==> src/rtl/cpu_sequencer_if.sv <==
// Control-unit request / memory handshake bundle between the sequencer and the datapath.
// master: the sequencer (issues strobes); slave: datapath, control unit and memory.
interface cpu_sequencer_if;
  logic [6:0] opcode;
  logic       mem_read_req;
  logic       mem_write_req;
  logic       reg_write_req;
  logic       jump_req;
  logic       mem_ready;
  logic       ifetch_en;
  logic       ir_load;
  logic       mem_read_strobe;
  logic       mem_write_strobe;
  logic       reg_write_strobe;
  logic       pc_advance;
  logic       pc_jump_sel;

  modport master (
    input  opcode, mem_read_req, mem_write_req, reg_write_req, jump_req, mem_ready,
    output ifetch_en, ir_load, mem_read_strobe, mem_write_strobe, reg_write_strobe,
           pc_advance, pc_jump_sel
  );

  modport slave (
    output opcode, mem_read_req, mem_write_req, reg_write_req, jump_req, mem_ready,
    input  ifetch_en, ir_load, mem_read_strobe, mem_write_strobe, reg_write_strobe,
           pc_advance, pc_jump_sel
  );
endinterface

==> src/rtl/cpu_sequencer.sv <==
// Multi-cycle fetch/decode/execute/memory/writeback sequencer sharing one memory port, with
// run/step control, sticky fault and retire counter. Define SEQ_EBREAK_EN for ebreak breakpoints.
module cpu_sequencer #(
  parameter int unsigned TIMEOUT_CYCLES = 15,
  parameter int unsigned COUNT_W        = 16
) (
  input  logic               clk_slow,
  input  logic               reset,
  input  logic               run,
  input  logic               step,
  cpu_sequencer_if.master    bus,
  output logic [2:0]         state,
  output logic               busy,
  output logic               fault,
  output logic               bp_hit,
  output logic [COUNT_W-1:0] instr_count
);

  typedef enum logic [2:0] {
    StIdle      = 3'd0,
    StFetch     = 3'd1,
    StDecode    = 3'd2,
    StExecute   = 3'd3,
    StMemory    = 3'd4,
    StWriteback = 3'd5,
    StHalt      = 3'd6
  } state_e;

  localparam logic [7:0] WaitLast = 8'(TIMEOUT_CYCLES - 1);

  state_e             state_q;
  logic               fault_q;
  logic               step_q;
  logic               step_edge_q;
  logic [7:0]         wait_q;
  logic [COUNT_W-1:0] count_q;
  logic               is_ebreak;
  logic               restart_blocked;
  logic               op_legal;

`ifdef SEQ_EBREAK_EN
  logic bp_hold_q;
  assign is_ebreak       = (bus.opcode == 7'b1110011);
  assign restart_blocked = bp_hold_q;
`else
  assign is_ebreak       = 1'b0;
  assign restart_blocked = 1'b0;
`endif

  always_comb begin
    op_legal = is_ebreak;
    case (bus.opcode)
      7'b0110011, 7'b0010011, 7'b0000011, 7'b0100011, 7'b1100011,
      7'b1101111, 7'b1100111, 7'b0110111, 7'b0010111: op_legal = 1'b1;
      default: ;
    endcase
  end

  always_ff @(posedge clk_slow or posedge reset) begin
    if (reset) begin
      state_q     <= StIdle;
      fault_q     <= 1'b0;
      step_q      <= 1'b0;
      step_edge_q <= 1'b0;
      wait_q      <= '0;
      count_q     <= '0;
`ifdef SEQ_EBREAK_EN
      bp_hold_q   <= 1'b0;
`endif
    end else begin
      step_q      <= step;
      step_edge_q <= step & ~step_q;
      wait_q      <= '0;
      unique case (state_q)
        StIdle: begin
          // The registered step edge lasts one cycle, so a step seen while busy is dropped.
          if ((run && !restart_blocked) || (!run && step_edge_q)) state_q <= StFetch;
        end
        StFetch, StMemory: begin
          if (bus.mem_ready) begin
            state_q <= (state_q == StFetch) ? StDecode : StWriteback;
          end else if (wait_q == WaitLast) begin
            state_q <= StHalt;
            fault_q <= 1'b1;
          end else begin
            wait_q <= wait_q + 8'd1;
          end
        end
        StDecode: begin
          if (op_legal) begin
            state_q <= StExecute;
          end else begin
            state_q <= StHalt;
            fault_q <= 1'b1;
          end
        end
        StExecute: begin
          if (bus.mem_read_req && bus.mem_write_req) begin
            state_q <= StHalt;
            fault_q <= 1'b1;
          end else if (bus.mem_read_req || bus.mem_write_req) begin
            state_q <= StMemory;
          end else begin
            state_q <= StWriteback;
          end
        end
        StWriteback: begin
          count_q <= count_q + COUNT_W'(1);
          if (run && !is_ebreak) state_q <= StFetch;
          else                   state_q <= StIdle;
        end
        StHalt: fault_q <= 1'b1;
        default: begin
          state_q <= StHalt;
          fault_q <= 1'b1;
        end
      endcase
`ifdef SEQ_EBREAK_EN
      if (!run || step_edge_q) bp_hold_q <= 1'b0;
      if (state_q == StWriteback && is_ebreak) bp_hold_q <= 1'b1;
`endif
    end
  end

  // Only ir_load sees mem_ready combinationally; memory strobes stay up until the handshake.
  always_comb begin
    bus.ifetch_en        = 1'b0;
    bus.ir_load          = 1'b0;
    bus.mem_read_strobe  = 1'b0;
    bus.mem_write_strobe = 1'b0;
    bus.reg_write_strobe = 1'b0;
    bus.pc_advance       = 1'b0;
    bus.pc_jump_sel      = 1'b0;
    bp_hit               = 1'b0;
    unique case (state_q)
      StFetch: begin
        bus.ifetch_en = 1'b1;
        bus.ir_load   = bus.mem_ready;
      end
      StMemory: begin
        bus.mem_read_strobe  = bus.mem_read_req;
        bus.mem_write_strobe = bus.mem_write_req;
      end
      StWriteback: begin
        bus.reg_write_strobe = bus.reg_write_req & ~is_ebreak;
        bus.pc_advance       = 1'b1;
        bus.pc_jump_sel      = bus.jump_req & ~is_ebreak;
        bp_hit               = is_ebreak;
      end
      default: ;
    endcase
  end

  assign state       = state_q;
  assign busy        = (state_q != StIdle) && (state_q != StHalt);
  assign fault       = fault_q;
  assign instr_count = count_q;

endmodule

==> src/flat_wrapper.sv <==
// flat-port wrapper written by rule: the top's interface ports become plain ports
module cpu_sequencer_flat 
#(
  parameter int unsigned TIMEOUT_CYCLES = 15,
  parameter int unsigned COUNT_W        = 16
)
  (clk_slow, reset, run, step, state, busy, fault, bp_hit, instr_count, bus_opcode, bus_mem_read_req, bus_mem_write_req, bus_reg_write_req, bus_jump_req, bus_mem_ready, bus_ifetch_en, bus_ir_load, bus_mem_read_strobe, bus_mem_write_strobe, bus_reg_write_strobe, bus_pc_advance, bus_pc_jump_sel);
  cpu_sequencer_if bus_i ();
  input  logic clk_slow;
  input  logic reset;
  input  logic run;
  input  logic step;
  output logic [2:0] state;
  output logic busy;
  output logic fault;
  output logic bp_hit;
  output logic [COUNT_W-1:0] instr_count;
  input wire logic [$bits(bus_i.opcode)-1:0] bus_opcode;
  input wire logic [$bits(bus_i.mem_read_req)-1:0] bus_mem_read_req;
  input wire logic [$bits(bus_i.mem_write_req)-1:0] bus_mem_write_req;
  input wire logic [$bits(bus_i.reg_write_req)-1:0] bus_reg_write_req;
  input wire logic [$bits(bus_i.jump_req)-1:0] bus_jump_req;
  input wire logic [$bits(bus_i.mem_ready)-1:0] bus_mem_ready;
  output wire logic [$bits(bus_i.ifetch_en)-1:0] bus_ifetch_en;
  output wire logic [$bits(bus_i.ir_load)-1:0] bus_ir_load;
  output wire logic [$bits(bus_i.mem_read_strobe)-1:0] bus_mem_read_strobe;
  output wire logic [$bits(bus_i.mem_write_strobe)-1:0] bus_mem_write_strobe;
  output wire logic [$bits(bus_i.reg_write_strobe)-1:0] bus_reg_write_strobe;
  output wire logic [$bits(bus_i.pc_advance)-1:0] bus_pc_advance;
  output wire logic [$bits(bus_i.pc_jump_sel)-1:0] bus_pc_jump_sel;
  assign bus_i.opcode = bus_opcode;
  assign bus_i.mem_read_req = bus_mem_read_req;
  assign bus_i.mem_write_req = bus_mem_write_req;
  assign bus_i.reg_write_req = bus_reg_write_req;
  assign bus_i.jump_req = bus_jump_req;
  assign bus_i.mem_ready = bus_mem_ready;
  assign bus_ifetch_en = bus_i.ifetch_en;
  assign bus_ir_load = bus_i.ir_load;
  assign bus_mem_read_strobe = bus_i.mem_read_strobe;
  assign bus_mem_write_strobe = bus_i.mem_write_strobe;
  assign bus_reg_write_strobe = bus_i.reg_write_strobe;
  assign bus_pc_advance = bus_i.pc_advance;
  assign bus_pc_jump_sel = bus_i.pc_jump_sel;
  cpu_sequencer #(.TIMEOUT_CYCLES(TIMEOUT_CYCLES), .COUNT_W(COUNT_W)) u_core (.clk_slow(clk_slow), .reset(reset), .run(run), .step(step), .bus(bus_i), .state(state), .busy(busy), .fault(fault), .bp_hit(bp_hit), .instr_count(instr_count));
endmodule
==> config.mk <==
export PLATFORM = ihp-sg13g2
export DESIGN_NAME = cpu_sequencer_flat
export DESIGN_NICKNAME = d
export VERILOG_FILES = /design/src/rtl/cpu_sequencer_if.sv /design/src/rtl/cpu_sequencer.sv /design/src/flat_wrapper.sv
export SDC_FILE = /design/constraint.sdc
export NUM_CORES = 1
export LEC_CHECK = 0
export BUFFER_PORTS_ARGS = -buffer_cell sg13g2_buf_2
export CORE_MARGIN = 30
export CORE_UTILIZATION = 40
export CTS_BUF_LIST = sg13g2_buf_4 sg13g2_buf_8
export DETAILED_ROUTE_END_ITERATION = 8
export PLACE_DENSITY = 0.61
export REMOVE_ABC_BUFFERS = 1
export SYNTH_ARGS = -nofsm -noshare
export SYNTH_HDL_FRONTEND = slang
export SYNTH_SLANG_ARGS = --single-unit
==> constraint.sdc <==
create_clock -name clk_slow -period 1.35 [get_ports clk_slow]
set_clock_uncertainty 0.1 [all_clocks]
set_input_delay 0.27 -clock clk_slow [delete_from_list [all_inputs] [get_ports clk_slow]]
set_output_delay 0.27 -clock clk_slow [all_outputs]
set_load 0.005 [all_outputs]
==> ihp-sg13g2_excerpts/config.mk <==
# Excerpt of ihp-sg13g2/config.mk
# The design's config.mk overrides what is set with ?=.
export DONT_USE_CELLS += \
sg13g2_lgcp_1 \
sg13g2_sighold \
sg13g2_slgcp_1 \
sg13g2_dfrbp_2
export IO_PLACER_V ?= Metal2
export IO_PLACER_H ?= Metal3
export MIN_ROUTING_LAYER    ?= Metal2
export MAX_ROUTING_LAYER    ?= Metal5
==> ihp-sg13g2_excerpts/tech.lef <==
# Excerpt of ihp-sg13g2/lef/sg13g2_tech.lef
LAYER Metal1
  TYPE ROUTING ;
  DIRECTION HORIZONTAL ;
  PITCH 0.42 ;
  WIDTH 0.16 ;
END Metal1
LAYER Metal2
  TYPE ROUTING ;
  DIRECTION VERTICAL ;
  PITCH 0.48 ;
  WIDTH 0.20 ;
END Metal2
LAYER Metal3
  TYPE ROUTING ;
  DIRECTION HORIZONTAL ;
  PITCH 0.42 ;
  WIDTH 0.20 ;
END Metal3
LAYER Metal4
  TYPE ROUTING ;
  DIRECTION VERTICAL ;
  PITCH 0.48 ;
  WIDTH 0.20 ;
END Metal4
LAYER Metal5
  TYPE ROUTING ;
  DIRECTION HORIZONTAL ;
  PITCH 0.42 ;
  WIDTH 0.20 ;
END Metal5
# Excerpt of ihp-sg13g2/lef/sg13g2_stdcell.lef
SITE CoreSite
  CLASS CORE ;
  SIZE 0.48 BY 3.78 ;
END CoreSite
==> ihp-sg13g2_excerpts/setRC.tcl <==
# Excerpt of ihp-sg13g2/setRC.tcl
# kohm/um and pF/um, for estimates until the routed wires are extracted.
set_layer_rc -layer Metal2 -resistance 2.53519E-03 -capacitance 1.69121E-04
set_layer_rc -layer Metal3 -resistance 1.54329E-03 -capacitance 1.82832E-04
set_layer_rc -layer Metal4 -resistance 6.31424E-04 -capacitance 1.66454E-04
set_layer_rc -layer Metal5 -resistance 6.84051E-04 -capacitance 8.57431E-05
set_wire_rc -signal -resistance 2.07259E-03 -capacitance 1.73072E-04
set_wire_rc -clock -resistance 2.48603E-03 -capacitance 1.44812E-04
==> ihp-sg13g2_excerpts/cells.lib <==
/* Excerpt of the cell library that the flow read, with its values unchanged. Cells: for some kinds
   of gate, the type with the most total area after synthesis of the first run. Some cells of the
   worst setup path after layout of the first run are included. Delay tables are given for some arcs
   of that path, cut to the rows and columns near its slews and loads. Where several tables fit an
   arc's edges, the slowest sets its delay; tables that set no delay on this path are left out. The
   other tables are samples, cut to their first index points. Everything else is left out. */
/* ihp-sg13g2/lib/sg13g2_stdcell_typ_1p20V_25C.lib */
library (sg13g2_stdcell_typ_1p20V_25C) {
  delay_model : table_lookup;
  capacitive_load_unit (1,pf);
  leakage_power_unit : "1pW";
  time_unit : "1ns";
  voltage_unit : "1V";
  input_threshold_pct_fall : 50;
  input_threshold_pct_rise : 50;
  nom_temperature : 25;
  nom_voltage : 1.2;
  output_threshold_pct_fall : 50;
  output_threshold_pct_rise : 50;
  slew_lower_threshold_pct_fall : 20;
  slew_lower_threshold_pct_rise : 20;
  slew_upper_threshold_pct_fall : 80;
  slew_upper_threshold_pct_rise : 80;
  operating_conditions (sg13g2_stdcell_typ_1p20V_25C) {
    process : 1;
    temperature : 25;
    voltage : 1.2;
  }
  lu_table_template (TIMING_DELAY_7x7ds1) {
    variable_1 : input_net_transition;
    variable_2 : total_output_net_capacitance;
  }
  power_lut_template (passive_POWER_7x1ds1) {
    variable_1 : input_transition_time;
  }
  cell (sg13g2_buf_1) {
    area : 7.2576;
    pin (X) {
      direction : "output";
      function : "A";
      timing () {
        related_pin : "A";
        timing_sense : positive_unate;
        timing_type : combinational;
        cell_fall (TIMING_DELAY_7x7ds1) {
          index_1 ("0.0966, 0.174");
          index_2 ("0.001, 0.0234, 0.039");
          values ( \
            "0.0854813, 0.142136, 0.177085", \
            "0.105421, 0.163464, 0.198522" \
          );
        }
      }
    }
    pin (A) {
      direction : "input";
      capacitance : 0.00226339;
      rise_capacitance : 0.00229273;
      fall_capacitance : 0.00223405;
    }
  }
  cell (sg13g2_dfrbpq_1) {
    area : 48.9888;
    cell_leakage_power : 510.516;
    pin (Q) {
      direction : "output";
      function : "IQ";
      timing () {
        related_pin : "CLK";
        timing_sense : non_unate;
        timing_type : rising_edge;
        cell_rise (TIMING_DELAY_7x7ds1) {
          index_1 ("0.0186, 0.0966, 0.174");
          index_2 ("0.0234, 0.039");
          values ( \
            "0.221556, 0.264872", \
            "0.259702, 0.303134", \
            "0.28525, 0.328671" \
          );
        }
      }
    }
    pin (CLK) {
      direction : "input";
      capacitance : 0.00276968;
      rise_capacitance : 0.00296935;
      fall_capacitance : 0.00253673;
      internal_power () {
        rise_power (passive_POWER_7x1ds1) {
          index_1 ("0.0186, 0.0966");
          values ( \
            "0.0110468, 0.0106605" \
          );
        }
      }
    }
    pin (D) {
      direction : "input";
      capacitance : 0.00141962;
      rise_capacitance : 0.00140953;
      fall_capacitance : 0.00142972;
    }
    pin (RESET_B) {
      direction : "input";
      capacitance : 0.00508666;
      rise_capacitance : 0.00509659;
      fall_capacitance : 0.00507838;
    }
    ff (IQ,IQN) {
      clear : "RESET_B'";
      clocked_on : "CLK";
      next_state : "D";
    }
  }
  cell (sg13g2_nand2_1) {
    area : 7.2576;
    cell_leakage_power : 81.2456;
    pin (Y) {
      direction : "output";
      function : "!(A*B)";
    }
    pin (A) {
      direction : "input";
      capacitance : 0.00288593;
      rise_capacitance : 0.00292764;
      fall_capacitance : 0.00284422;
    }
    pin (B) {
      direction : "input";
      capacitance : 0.00297812;
      rise_capacitance : 0.00309603;
      fall_capacitance : 0.0028602;
    }
  }
  cell (sg13g2_nand3_1) {
    area : 9.072;
    pin (Y) {
      direction : "output";
      function : "!(A*B*C)";
      timing () {
        related_pin : "C";
        timing_sense : negative_unate;
        timing_type : combinational;
        cell_fall (TIMING_DELAY_7x7ds1) {
          index_1 ("0.0186, 0.0966");
          index_2 ("0.001, 0.0234, 0.039");
          values ( \
            "0.0571511, 0.192513, 0.285443", \
            "0.0828929, 0.223763, 0.317191" \
          );
        }
      }
    }
    pin (A) {
      direction : "input";
      capacitance : 0.00287977;
      rise_capacitance : 0.00291574;
      fall_capacitance : 0.0028438;
    }
    pin (B) {
      direction : "input";
      capacitance : 0.00300949;
      rise_capacitance : 0.00311491;
      fall_capacitance : 0.00290407;
    }
    pin (C) {
      direction : "input";
      capacitance : 0.00297917;
      rise_capacitance : 0.00310025;
      fall_capacitance : 0.00285809;
    }
  }
  cell (sg13g2_nor2_1) {
    area : 7.2576;
    cell_leakage_power : 82.9235;
    pin (Y) {
      direction : "output";
      function : "!(A+B)";
    }
    pin (A) {
      direction : "input";
      capacitance : 0.00304068;
      rise_capacitance : 0.00301218;
      fall_capacitance : 0.00306918;
    }
    pin (B) {
      direction : "input";
      capacitance : 0.00291906;
      rise_capacitance : 0.00299277;
      fall_capacitance : 0.00284534;
    }
  }
  cell (sg13g2_nor3_2) {
    area : 16.3296;
    pin (Y) {
      direction : "output";
      function : "!(A+B+C)";
      timing () {
        related_pin : "A";
        timing_sense : negative_unate;
        timing_type : combinational;
        cell_rise (TIMING_DELAY_7x7ds1) {
          index_1 ("0.0186, 0.0966, 0.174");
          index_2 ("0.001, 0.0468");
          values ( \
            "0.0698204, 0.274513", \
            "0.0948904, 0.301871", \
            "0.109775, 0.323608" \
          );
        }
      }
    }
    pin (A) {
      direction : "input";
      capacitance : 0.00575969;
      rise_capacitance : 0.00569391;
      fall_capacitance : 0.00582547;
    }
    pin (B) {
      direction : "input";
      capacitance : 0.0057518;
      rise_capacitance : 0.00575015;
      fall_capacitance : 0.00575344;
    }
    pin (C) {
      direction : "input";
      capacitance : 0.00557185;
      rise_capacitance : 0.00574315;
      fall_capacitance : 0.00540054;
    }
  }
  cell (sg13g2_o21ai_1) {
    area : 9.072;
    cell_leakage_power : 126.64;
    pin (Y) {
      direction : "output";
      function : "!((A1+A2)*B1)";
    }
    pin (A1) {
      direction : "input";
      capacitance : 0.00337155;
      rise_capacitance : 0.00346418;
      fall_capacitance : 0.00327892;
    }
    pin (A2) {
      direction : "input";
      capacitance : 0.0033406;
      rise_capacitance : 0.00352754;
      fall_capacitance : 0.00315366;
    }
    pin (B1) {
      direction : "input";
      capacitance : 0.00320963;
      rise_capacitance : 0.00329962;
      fall_capacitance : 0.00311964;
    }
  }
  cell (sg13g2_xnor2_1) {
    area : 14.5152;
    cell_leakage_power : 194.767;
    pin (Y) {
      direction : "output";
      function : "!(A^B)";
      timing () {
        related_pin : "B";
        timing_sense : positive_unate;
        timing_type : combinational;
        when : "A";
        cell_fall (TIMING_DELAY_7x7ds1) {
          index_1 ("0.0186, 0.0966, 0.174");
          index_2 ("0.001, 0.0234");
          values ( \
            "0.0719399, 0.16319", \
            "0.103958, 0.197621", \
            "0.124748, 0.219568" \
          );
        }
      }
    }
    pin (A) {
      direction : "input";
      capacitance : 0.00562179;
      rise_capacitance : 0.00565498;
      fall_capacitance : 0.0055886;
    }
    pin (B) {
      direction : "input";
      capacitance : 0.00508831;
      rise_capacitance : 0.00510961;
      fall_capacitance : 0.00506701;
    }
  }
}
* Use of the excerpt's cells after synthesis of the first run
** Cells by type
- dfrbpq_1 :: count 30, total area 1469.7 µm²
- xnor2_1 :: count 16, total area 232.2 µm²
- nor2_1 :: count 19, total area 137.9 µm²
- nand2_1 :: count 12, total area 87.1 µm²
- o21ai_1 :: count 7, total area 63.5 µm²
- nand3_1 :: count 6, total area 54.4 µm²
- nor3_2 :: count 1, total area 16.3 µm²
- buf_1 :: count 1, total area 7.3 µm²
- types not in the excerpt (25) :: count 64, total area 700.3 µm²
- all cells :: count 156, total area 2768.7 µm²

* Cell delays on the worst setup path of the routed design of the first run
With extracted wires. A load is pins plus wire; the timer also models wire resistance, so a delay can differ from the table's value at that load.
** Launch
- Kind :: register -> register
- Clock arrival at the launching flip-flop :: 0.2186 ns
** Arcs
- dfrbpq_1 :: arc CLK->Q, edges rise->rise, wire delay to the input 0.0000 ns, input transition 0.0372 ns, fanout 8, output load 0.0363 pF, arc delay 0.2661 ns
- nand3b_1 :: arc C->Y, edges rise->fall, wire delay to the input 0.0003 ns, input transition 0.1523 ns, fanout 2, output load 0.0096 pF, arc delay 0.1544 ns
- buf_1 :: arc A->X, edges fall->fall, wire delay to the input 0.0000 ns, input transition 0.1097 ns, fanout 3, output load 0.0165 pF, arc delay 0.1282 ns
- nor3_2 :: arc A->Y, edges fall->rise, wire delay to the input 0.0001 ns, input transition 0.0608 ns, fanout 2, output load 0.0119 pF, arc delay 0.1324 ns
- and3_2 :: arc B->X, edges rise->rise, wire delay to the input 0.0001 ns, input transition 0.1135 ns, fanout 3, output load 0.0144 pF, arc delay 0.1855 ns
- nand3_1 :: arc C->Y, edges rise->fall, wire delay to the input 0.0002 ns, input transition 0.0546 ns, fanout 1, output load 0.0058 pF, arc delay 0.0988 ns
- xnor2_1 :: arc B->Y, edges fall->fall, wire delay to the input 0.0000 ns, input transition 0.0792 ns, fanout 1, output load 0.0019 pF, arc delay 0.1005 ns
** End of the path
- Arrival :: 1.2853 ns
- Data required time :: 1.3510 ns
- Path slack :: 0.0657 ns

==> metrics, run 1 <==
crit-path max cell delay 270 ps; vias in the first global route 1317; First-pass DRT Iterations 4; iteration-0 DRC count of the detailed router 70; clock slew at reported path FFs approximately 40 ps; crit path time final 1280 ps; CTS Buf Count 9; worst path required time 1350 ps; Sink Count 30; Critical R2R Launch u_core.state[0]; Power Total 1.75 mW; reg2reg end u_core.instr_count[15]; max-slew violation count 0; total grt overflow 0; R2R setup slack 70 ps; cells along the critical path nand3b_1 -> buf_1 -> nor3_2 -> and3_2 -> nand3_1 -> xnor2_1; Cell Rows 21; total wire length roughly 5700 µm; setup_tns 0 ps; count leader, synth dfrbpq_1; Die Height 143 µm; CP max stage cell dfrbpq_1; worst vdd ir 0.00341 V; Hold Buf Count CTS 0; max-fanout violation count 0; Synth area leader dfrbpq_1; last element of the critical path u_core.instr_count[15]; Max Clk Rate 779 MHz; initial core utilization a little over two fifths; initial antenna violation count 0; H-tree lvl count 3; GR Util Metal4 0%; IO Port Bufs between 40 and 50; max cap viols 0; sequential share of power 68.7%; area occupied by multi-input gates 0.00120 mm²; Metal2 Usage GRT under 10%; final worst setup slack 65.7 ps; CP startpoint u_core.state[0]; sequential area share after synthesis about 53%; switching power 0.265 mW; global-route wire length before repair roughly 8600 µm; Final Setup Violations 0; status completed; Layout area overhead 20.7%; Filler cells 384; commonest cells in the netlist 30 x dfrbpq_1, 19 x nor2_1, 16 x xnor2_1; busiest metal layer after global routing Metal2; Via density 5.72; Syn Inst Count 156; Gate power share 4.9%; Routed Antenna Nets 0; via count 1241; Final Hold Fails 0; Die W 143 µm; Post-Syn Area per Cell between 15 and 20 µm²; Die Area 0.0205 mm²; Ys Warns 1; mapped cell area 0.00277 mm²; crit-path max FO 8; Reg2Reg Depth 6; Yosys top cell area share 53.1%; routability cong. 0.554; # nets final between 200 and 250; Internal 1.49 mW; clock power share 26.4%; CP top delay family simple AND/OR/NAND/NOR gates; largest net degree at the start of global routing 9; RSZ-0062 raised after global routing no; Global Route Usage Sum 3.93%; Residual DRC 0; CP Launch Type flop; Least-Margin Pin Slew 230 ps; Primary FF master, synth dfrbpq_1; layout cell share with drive strength beyond 1 approximately 31%; Clk Tree Root Cell buf_4; Worst-Skew Late Latency 220 ps; CTS tree built; Synth cell types 33; Metal3 GRT Util 6.88%; Tapcells 0; post-DP HPWL 4550 µm; power density over the cells ~520 mW/mm²; CTS Buffer Depth 2; IO Pins 45; stages on the worst setup path 6; Antenna diodes 0; WL/cell around 26 µm; Core ar. 0.00655 mm²; crit path kind reg -> reg; worst hold path type in -> reg; synth top area cells dfrbpq_1 53%, xnor2_1 8.4%, nor2_1 5.0%; Buf+Inv Stages, Crit Path 1; Period Utilization, post-route 95.1%; switching part of the total power 15.1%; flops & latches, synth 30; worst hold slack 42.7 ps; Rel. slew slack 90.8%; leakage power ~220 nW; Critical Path Sink Type flop; sequential cell area approximately 0.0015 mm²; Worst Path Arrival 1290 ps; pre-CTS WS 132 ps
state kept, by name (all words and copies together), names as in the netlist:
| signal | count |
|---|---|
| u_core.instr_count | 16 |
| u_core.wait_q | 8 |
| u_core.state | 3 |
| u_core.fault | 1 |
| u_core.step_edge_q | 1 |
| u_core.step_q | 1 |
metrics by stage:
| stage | area, µm² | cells | util (%) |
|---|---|---|---|
| CTS | 3310 | 215 | 50.5 |
| global route | 3340 | 217 | 51.0 |
| global placement | 3160 | 203 | 48.2 |
| floorplan | 2710 | 152 | - |
| finish | 3340 | 217 | 51.0 |
| detailed placement | 3160 | 203 | 48.2 |
how the worst min path moves through the flow:
stage               cells after the start  slack [ps]          start                 end
finish                                  1          40           step       u_core.step_q
global route                            1          20           step       u_core.step_q
CTS                                     1          30           step       u_core.step_q
detailed placement                      1         130  u_core.step_q  u_core.step_edge_q
global placement                        1         120  u_core.step_q  u_core.step_edge_q
floorplan                               1         110  u_core.step_q  u_core.step_edge_q
layer usage:
| layer | vias up | wire (µm) | part of all wire, % |
|---|---|---|---|
| Metal1 | 668 | - | - |
| Metal2 | 563 | 2800 | 49 |
| Metal3 | 10 | 2840 | 50 |
| Metal4 | 0 | 54 | 0.95 |
| Metal5 | - | 0 | 0 |
logic make-up (layout without fill, tap and decap cells):
| logic type | Yosys count | count (layout) | synth area share (%) |
|---|---|---|---|
| other | 1 | 1 | 0.262 |
| and+or+nand+nor | 75 | 75 | 25.3 |
| AOI/OAI and AO/OA | 15 | 15 | 5.44 |
| DFF | 30 | 30 | 53.1 |
| xor gates and xnor gates | 23 | 23 | 12.1 |
| buffers and inverters | 12 | 73 | 3.87 |
power groups by stage:
stage | logic, mW | clock network [mW] | registers [mW]
finish | 0.0862 | 0.462 | 1.20
global route | 0.0951 | 0.511 | 1.20
CTS | 0.0802 | 0.478 | 1.20
detailed placement | 0.0801 | 0 | 1.22
global placement | 0.0787 | 0 | 1.21
floorplan | 0.0358 | 0 | 1.22
cell usage in the layout, fill, tap and decap left out:
cell type   n
buf_2      47
dfrbpq_1   28
nor2_1     19
xnor2_1    16
nand2_1    12
buf_4       9
inv_1       8
xor2_1      7
o21ai_1     7
buf_1       7
nand3_1     6
and2_1      6
nand4_1     5
a21oi_1     4
nor2b_1     4
nor3_1      4
nand2b_1    3
nand2b_2    3
inv_2       2
and4_1      2
nor4_1      2
a21o_1      2
dfrbpq_2    2
nand3b_1    1
nor3_2      1
or4_1       1
nor4_2      1
and3_2      1
or2_1       1
a221oi_1    1
and3_1      1
a22oi_1     1
or4_2       1
or3_1       1
tielo       1
timing repair:
action | in CTS | in global routing
setup buffers | 1 | 2
gates resized for setup | 1 | 7
setup endpoints to repair | 4 | 6
gates cloned | 0 | 0
pin swaps | 1 | 0
cell type report:
class,instances,share of cell area (%)
timing repair buffer,54,14.3
clock inverter,2,0.326
tie,1,0.217
inverter,8,1.41
sequential,30,44.1
clock buffer,9,3.91
multi-input combinational,113,35.8
Note: power is estimated with default switching activity, not from simulation.
==> run 2, diff against run 1 <==
--- a/config.mk
+++ b/config.mk
@@ -11,5 +11,4 @@
 export CTS_BUF_LIST = sg13g2_buf_4 sg13g2_buf_8
 export DETAILED_ROUTE_END_ITERATION = 8
-export PLACE_DENSITY = 0.61
 export REMOVE_ABC_BUFFERS = 1
 export SYNTH_ARGS = -nofsm -noshare
--- a/constraint.sdc
+++ b/constraint.sdc
@@ -3,3 +3,3 @@
 set_input_delay 0.27 -clock clk_slow [delete_from_list [all_inputs] [get_ports clk_slow]]
 set_output_delay 0.27 -clock clk_slow [all_outputs]
-set_load 0.005 [all_outputs]
+set_load 0.1 [all_outputs]
==> run 2 against run 1 <==
Against the previous run: cell count is the same; global-route usage is essentially flat; routed wire length grew 0.76%; core utilization increased by 2.4 points; final area is 4.8% higher; maximum frequency fell by 0.80%; sequential share of layout area down 2.1 points; worst hold slack better by 7.8 ps; first-iteration DRC count shrank 34%; count of clock-buffer cells in the layout is the same; combinational power is 53% higher; largest cell class unchanged; largest power group unchanged.
==> metrics, run 2 (synthesis results as in run 1) <==
Final Non-Filler Cells 217 (unchanged); Clk Tree Root Cell buf_4 (unchanged); Routed Antenna Nets 0 (unchanged); clock slew at reported path FFs 40 ps (about the same); cells along the critical path buf_2 -> nor2b_2 -> or3_1 -> buf_8 (was nand3b_1 -> buf_1 -> nor3_2 -> and3_2 -> nand3_1 -> xnor2_1); Sink Count 30 (unchanged); commonest non-fill, non-tap cells in the layout 38 x buf_2, 29 x dfrbpq_1, 17 x nor2_1 (was 47 x buf_2, 28 x dfrbpq_1, 19 x nor2_1); Worst-Skew Late Latency 220 ps (about the same); # nets final 233 (unchanged); Antenna diodes 0 (unchanged); leakage power 213 nW (was 216 nW); Die W 143 µm (unchanged); WL/cell 26.4 µm (was 26.2 µm); switching power 0.290 mW (was 0.265 mW); Worst Path Arrival 920 ps (was 1290 ps); Die Height 143 µm (unchanged); Die Area 0.0205 mm² (unchanged); vias in the first global route 1281 (was 1317); Reg2Reg Depth 6 (unchanged); Min-Delay Path Depth 1 (unchanged); setup_tns 0 ps (unchanged); max-fanout violation count 0 (unchanged); iteration-0 DRC count of the detailed router 46 (was 70); worst hold path type in -> reg (unchanged); CP Launch Type flop (unchanged); Final Setup Violations 0 (unchanged); initial antenna violation count 0 (unchanged); crit path time final 1290 ps (was 1280 ps); max cap viols 0 (unchanged); total grt overflow 0 (unchanged); commonest non-fill, non-tap cell in the layout buf_2 (unchanged); routability cong. 0.560 (was 0.554); total wire length 5740 µm (was 5700 µm); Rel. slew slack 90.8% (about the same); IO Port Bufs 43 (unchanged); power density over the cells 509 mW/mm² (was 524 mW/mm²); CTS tree built (unchanged); Residual DRC 0 (unchanged); Via density 5.58 (was 5.72); CTS Buf Count 9 (unchanged); crit path kind reg -> out (was reg -> reg); Final Hold Fails 0 (unchanged); Largest register FFs 16 (unchanged); initial core utilization 42.2% (unchanged); crit-path max cell delay 220 ps (was 270 ps); CTS Buffer Depth 2 (unchanged); H-tree lvl count 3 (unchanged); Max Clk Rate 772 MHz (was 779 MHz); Tapcells 0 (unchanged); post-DP HPWL 4600 µm (was 4550 µm); Core ar. 0.00655 mm² (unchanged); Cell Rows 21 (unchanged); RSZ-0062 raised after global routing yes (was no); area occupied by multi-input gates 0.00120 mm² (about the same); sequential share of power 67.6% (was 68.7%); crit-path max FO 8 (unchanged); Global Route Usage Sum 3.90% (was 3.93%); Least-Margin Pin Slew 230 ps (about the same); Filler cells 370 (was 384); IO Pins 45 (unchanged); switching part of the total power 16.3% (was 15.1%); global-route wire length before repair 8460 µm (was 8570 µm); Period Utilization, post-route 95.9% (was 95.1%); Gate power share 7.4% (was 4.9%); Layout area overhead 26.5% (was 20.7%); layout cell share with drive strength beyond 1 30.9% (unchanged); First-pass DRT Iterations 4 (unchanged); sequential cell area 0.00147 mm² (about the same); status completed (unchanged); dpl cells 204 (was 203); max-slew violation count 0 (unchanged); clock power share 25.0% (was 26.4%); Internal 1.49 mW (about the same); CP max stage cell dfrbpq_2 (was dfrbpq_1); worst hold slack 50.5 ps (was 42.7 ps); via count 1211 (was 1241); worst path required time 980 ps (was 1350 ps); Critical Path Sink Type output port (was flop); largest net degree at the start of global routing 9 (unchanged); worst vdd ir 0.00554 V (was 0.00341 V)
==> run 2: cell count changes in the layout (fill, tap and decap cells not counted), moves of 2 or more <==
cell | before | now
buf_1 | 7 | 9
nor2_2 | 0 | 2
nor2_1 | 19 | 17
and2_1 | 6 | 4
buf_16 | 0 | 3
buf_2 | 47 | 38
buf_8 | 0 | 3
and2_2 | 0 | 2
==> run 2: worst paths after layout <==
kind                                       from  slack, ps                     to
worst max-delay path            u_core.state[2]         60                   busy
worst min-delay path                       step         50          u_core.step_q
worst max register to register  u_core.state[0]         80        u_core.state[0]
worst min register to register    u_core.step_q        130     u_core.step_edge_q
max in group asynchronous                 reset        570        u_core.state[1]
min in group asynchronous                 reset        280  u_core.instr_count[8]
==> run 2: final cells by class <==
cell class | instances | area share [%]
clock buffer | 9 | 3.73
clock inverter | 2 | 0.311
inverter | 8 | 1.30
multi-input combinational | 113 | 34.4
sequential | 30 | 42.0
tie | 1 | 0.207
timing repair buffer | 54 | 18.0
==> run 2: power groups by stage <==
stage | Sequential, mW | Combinational, mW | Clock [mW]
detailed placement | 1.22 | 0.117 | 0
CTS | 1.20 | 0.123 | 0.464
floorplan | 1.23 | 0.0587 | 0
finish | 1.21 | 0.132 | 0.446
global placement | 1.22 | 0.115 | 0
global route | 1.20 | 0.140 | 0.495
==> run 2: metal layers <==
metal | track usage, % | routed length (µm) | up-vias | share of wire (%)
Metal1 | - | - | 667 | -
Metal2 | 9.03 | 2890 | 540 | 50
Metal3 | 6.80 | 2830 | 4 | 49
Metal4 | 0 | 15 | 0 | 0.26
Metal5 | 0 | 0 | - | 0
==> run 2: worst max-delay path, delay by kind of cell (launching register included) <==
family | cells | cell delay (ps)
buffers and inverters | 2 | 230
and+or+nand+nor | 2 | 250
DFF | 1 | 220
==> run 2: what timing repair did <==
| action | in CTS | in global routing |
|---|---|---|
| hold buffers | 0 | 0 |
| endpoints found under the setup margin | 8 | 8 |
| resized for setup | 6 | 11 |
| setup buffers | 2 | 0 |
| pin swaps | 1 | 1 |
==> run 2: through the flow <==
step | setup slack [ps] | utilization, % | total power [mW] | area, µm²
floorplan | -910 | - | 1.29 | 2710
global route | -0.756 | 53.4 | 1.84 | 3500
CTS | 2.34 | 52.6 | 1.79 | 3450
global placement | 121 | 49.9 | 1.33 | 3270
detailed placement | 92.2 | 49.9 | 1.33 | 3270
finish | 55.4 | 53.4 | 1.78 | 3500
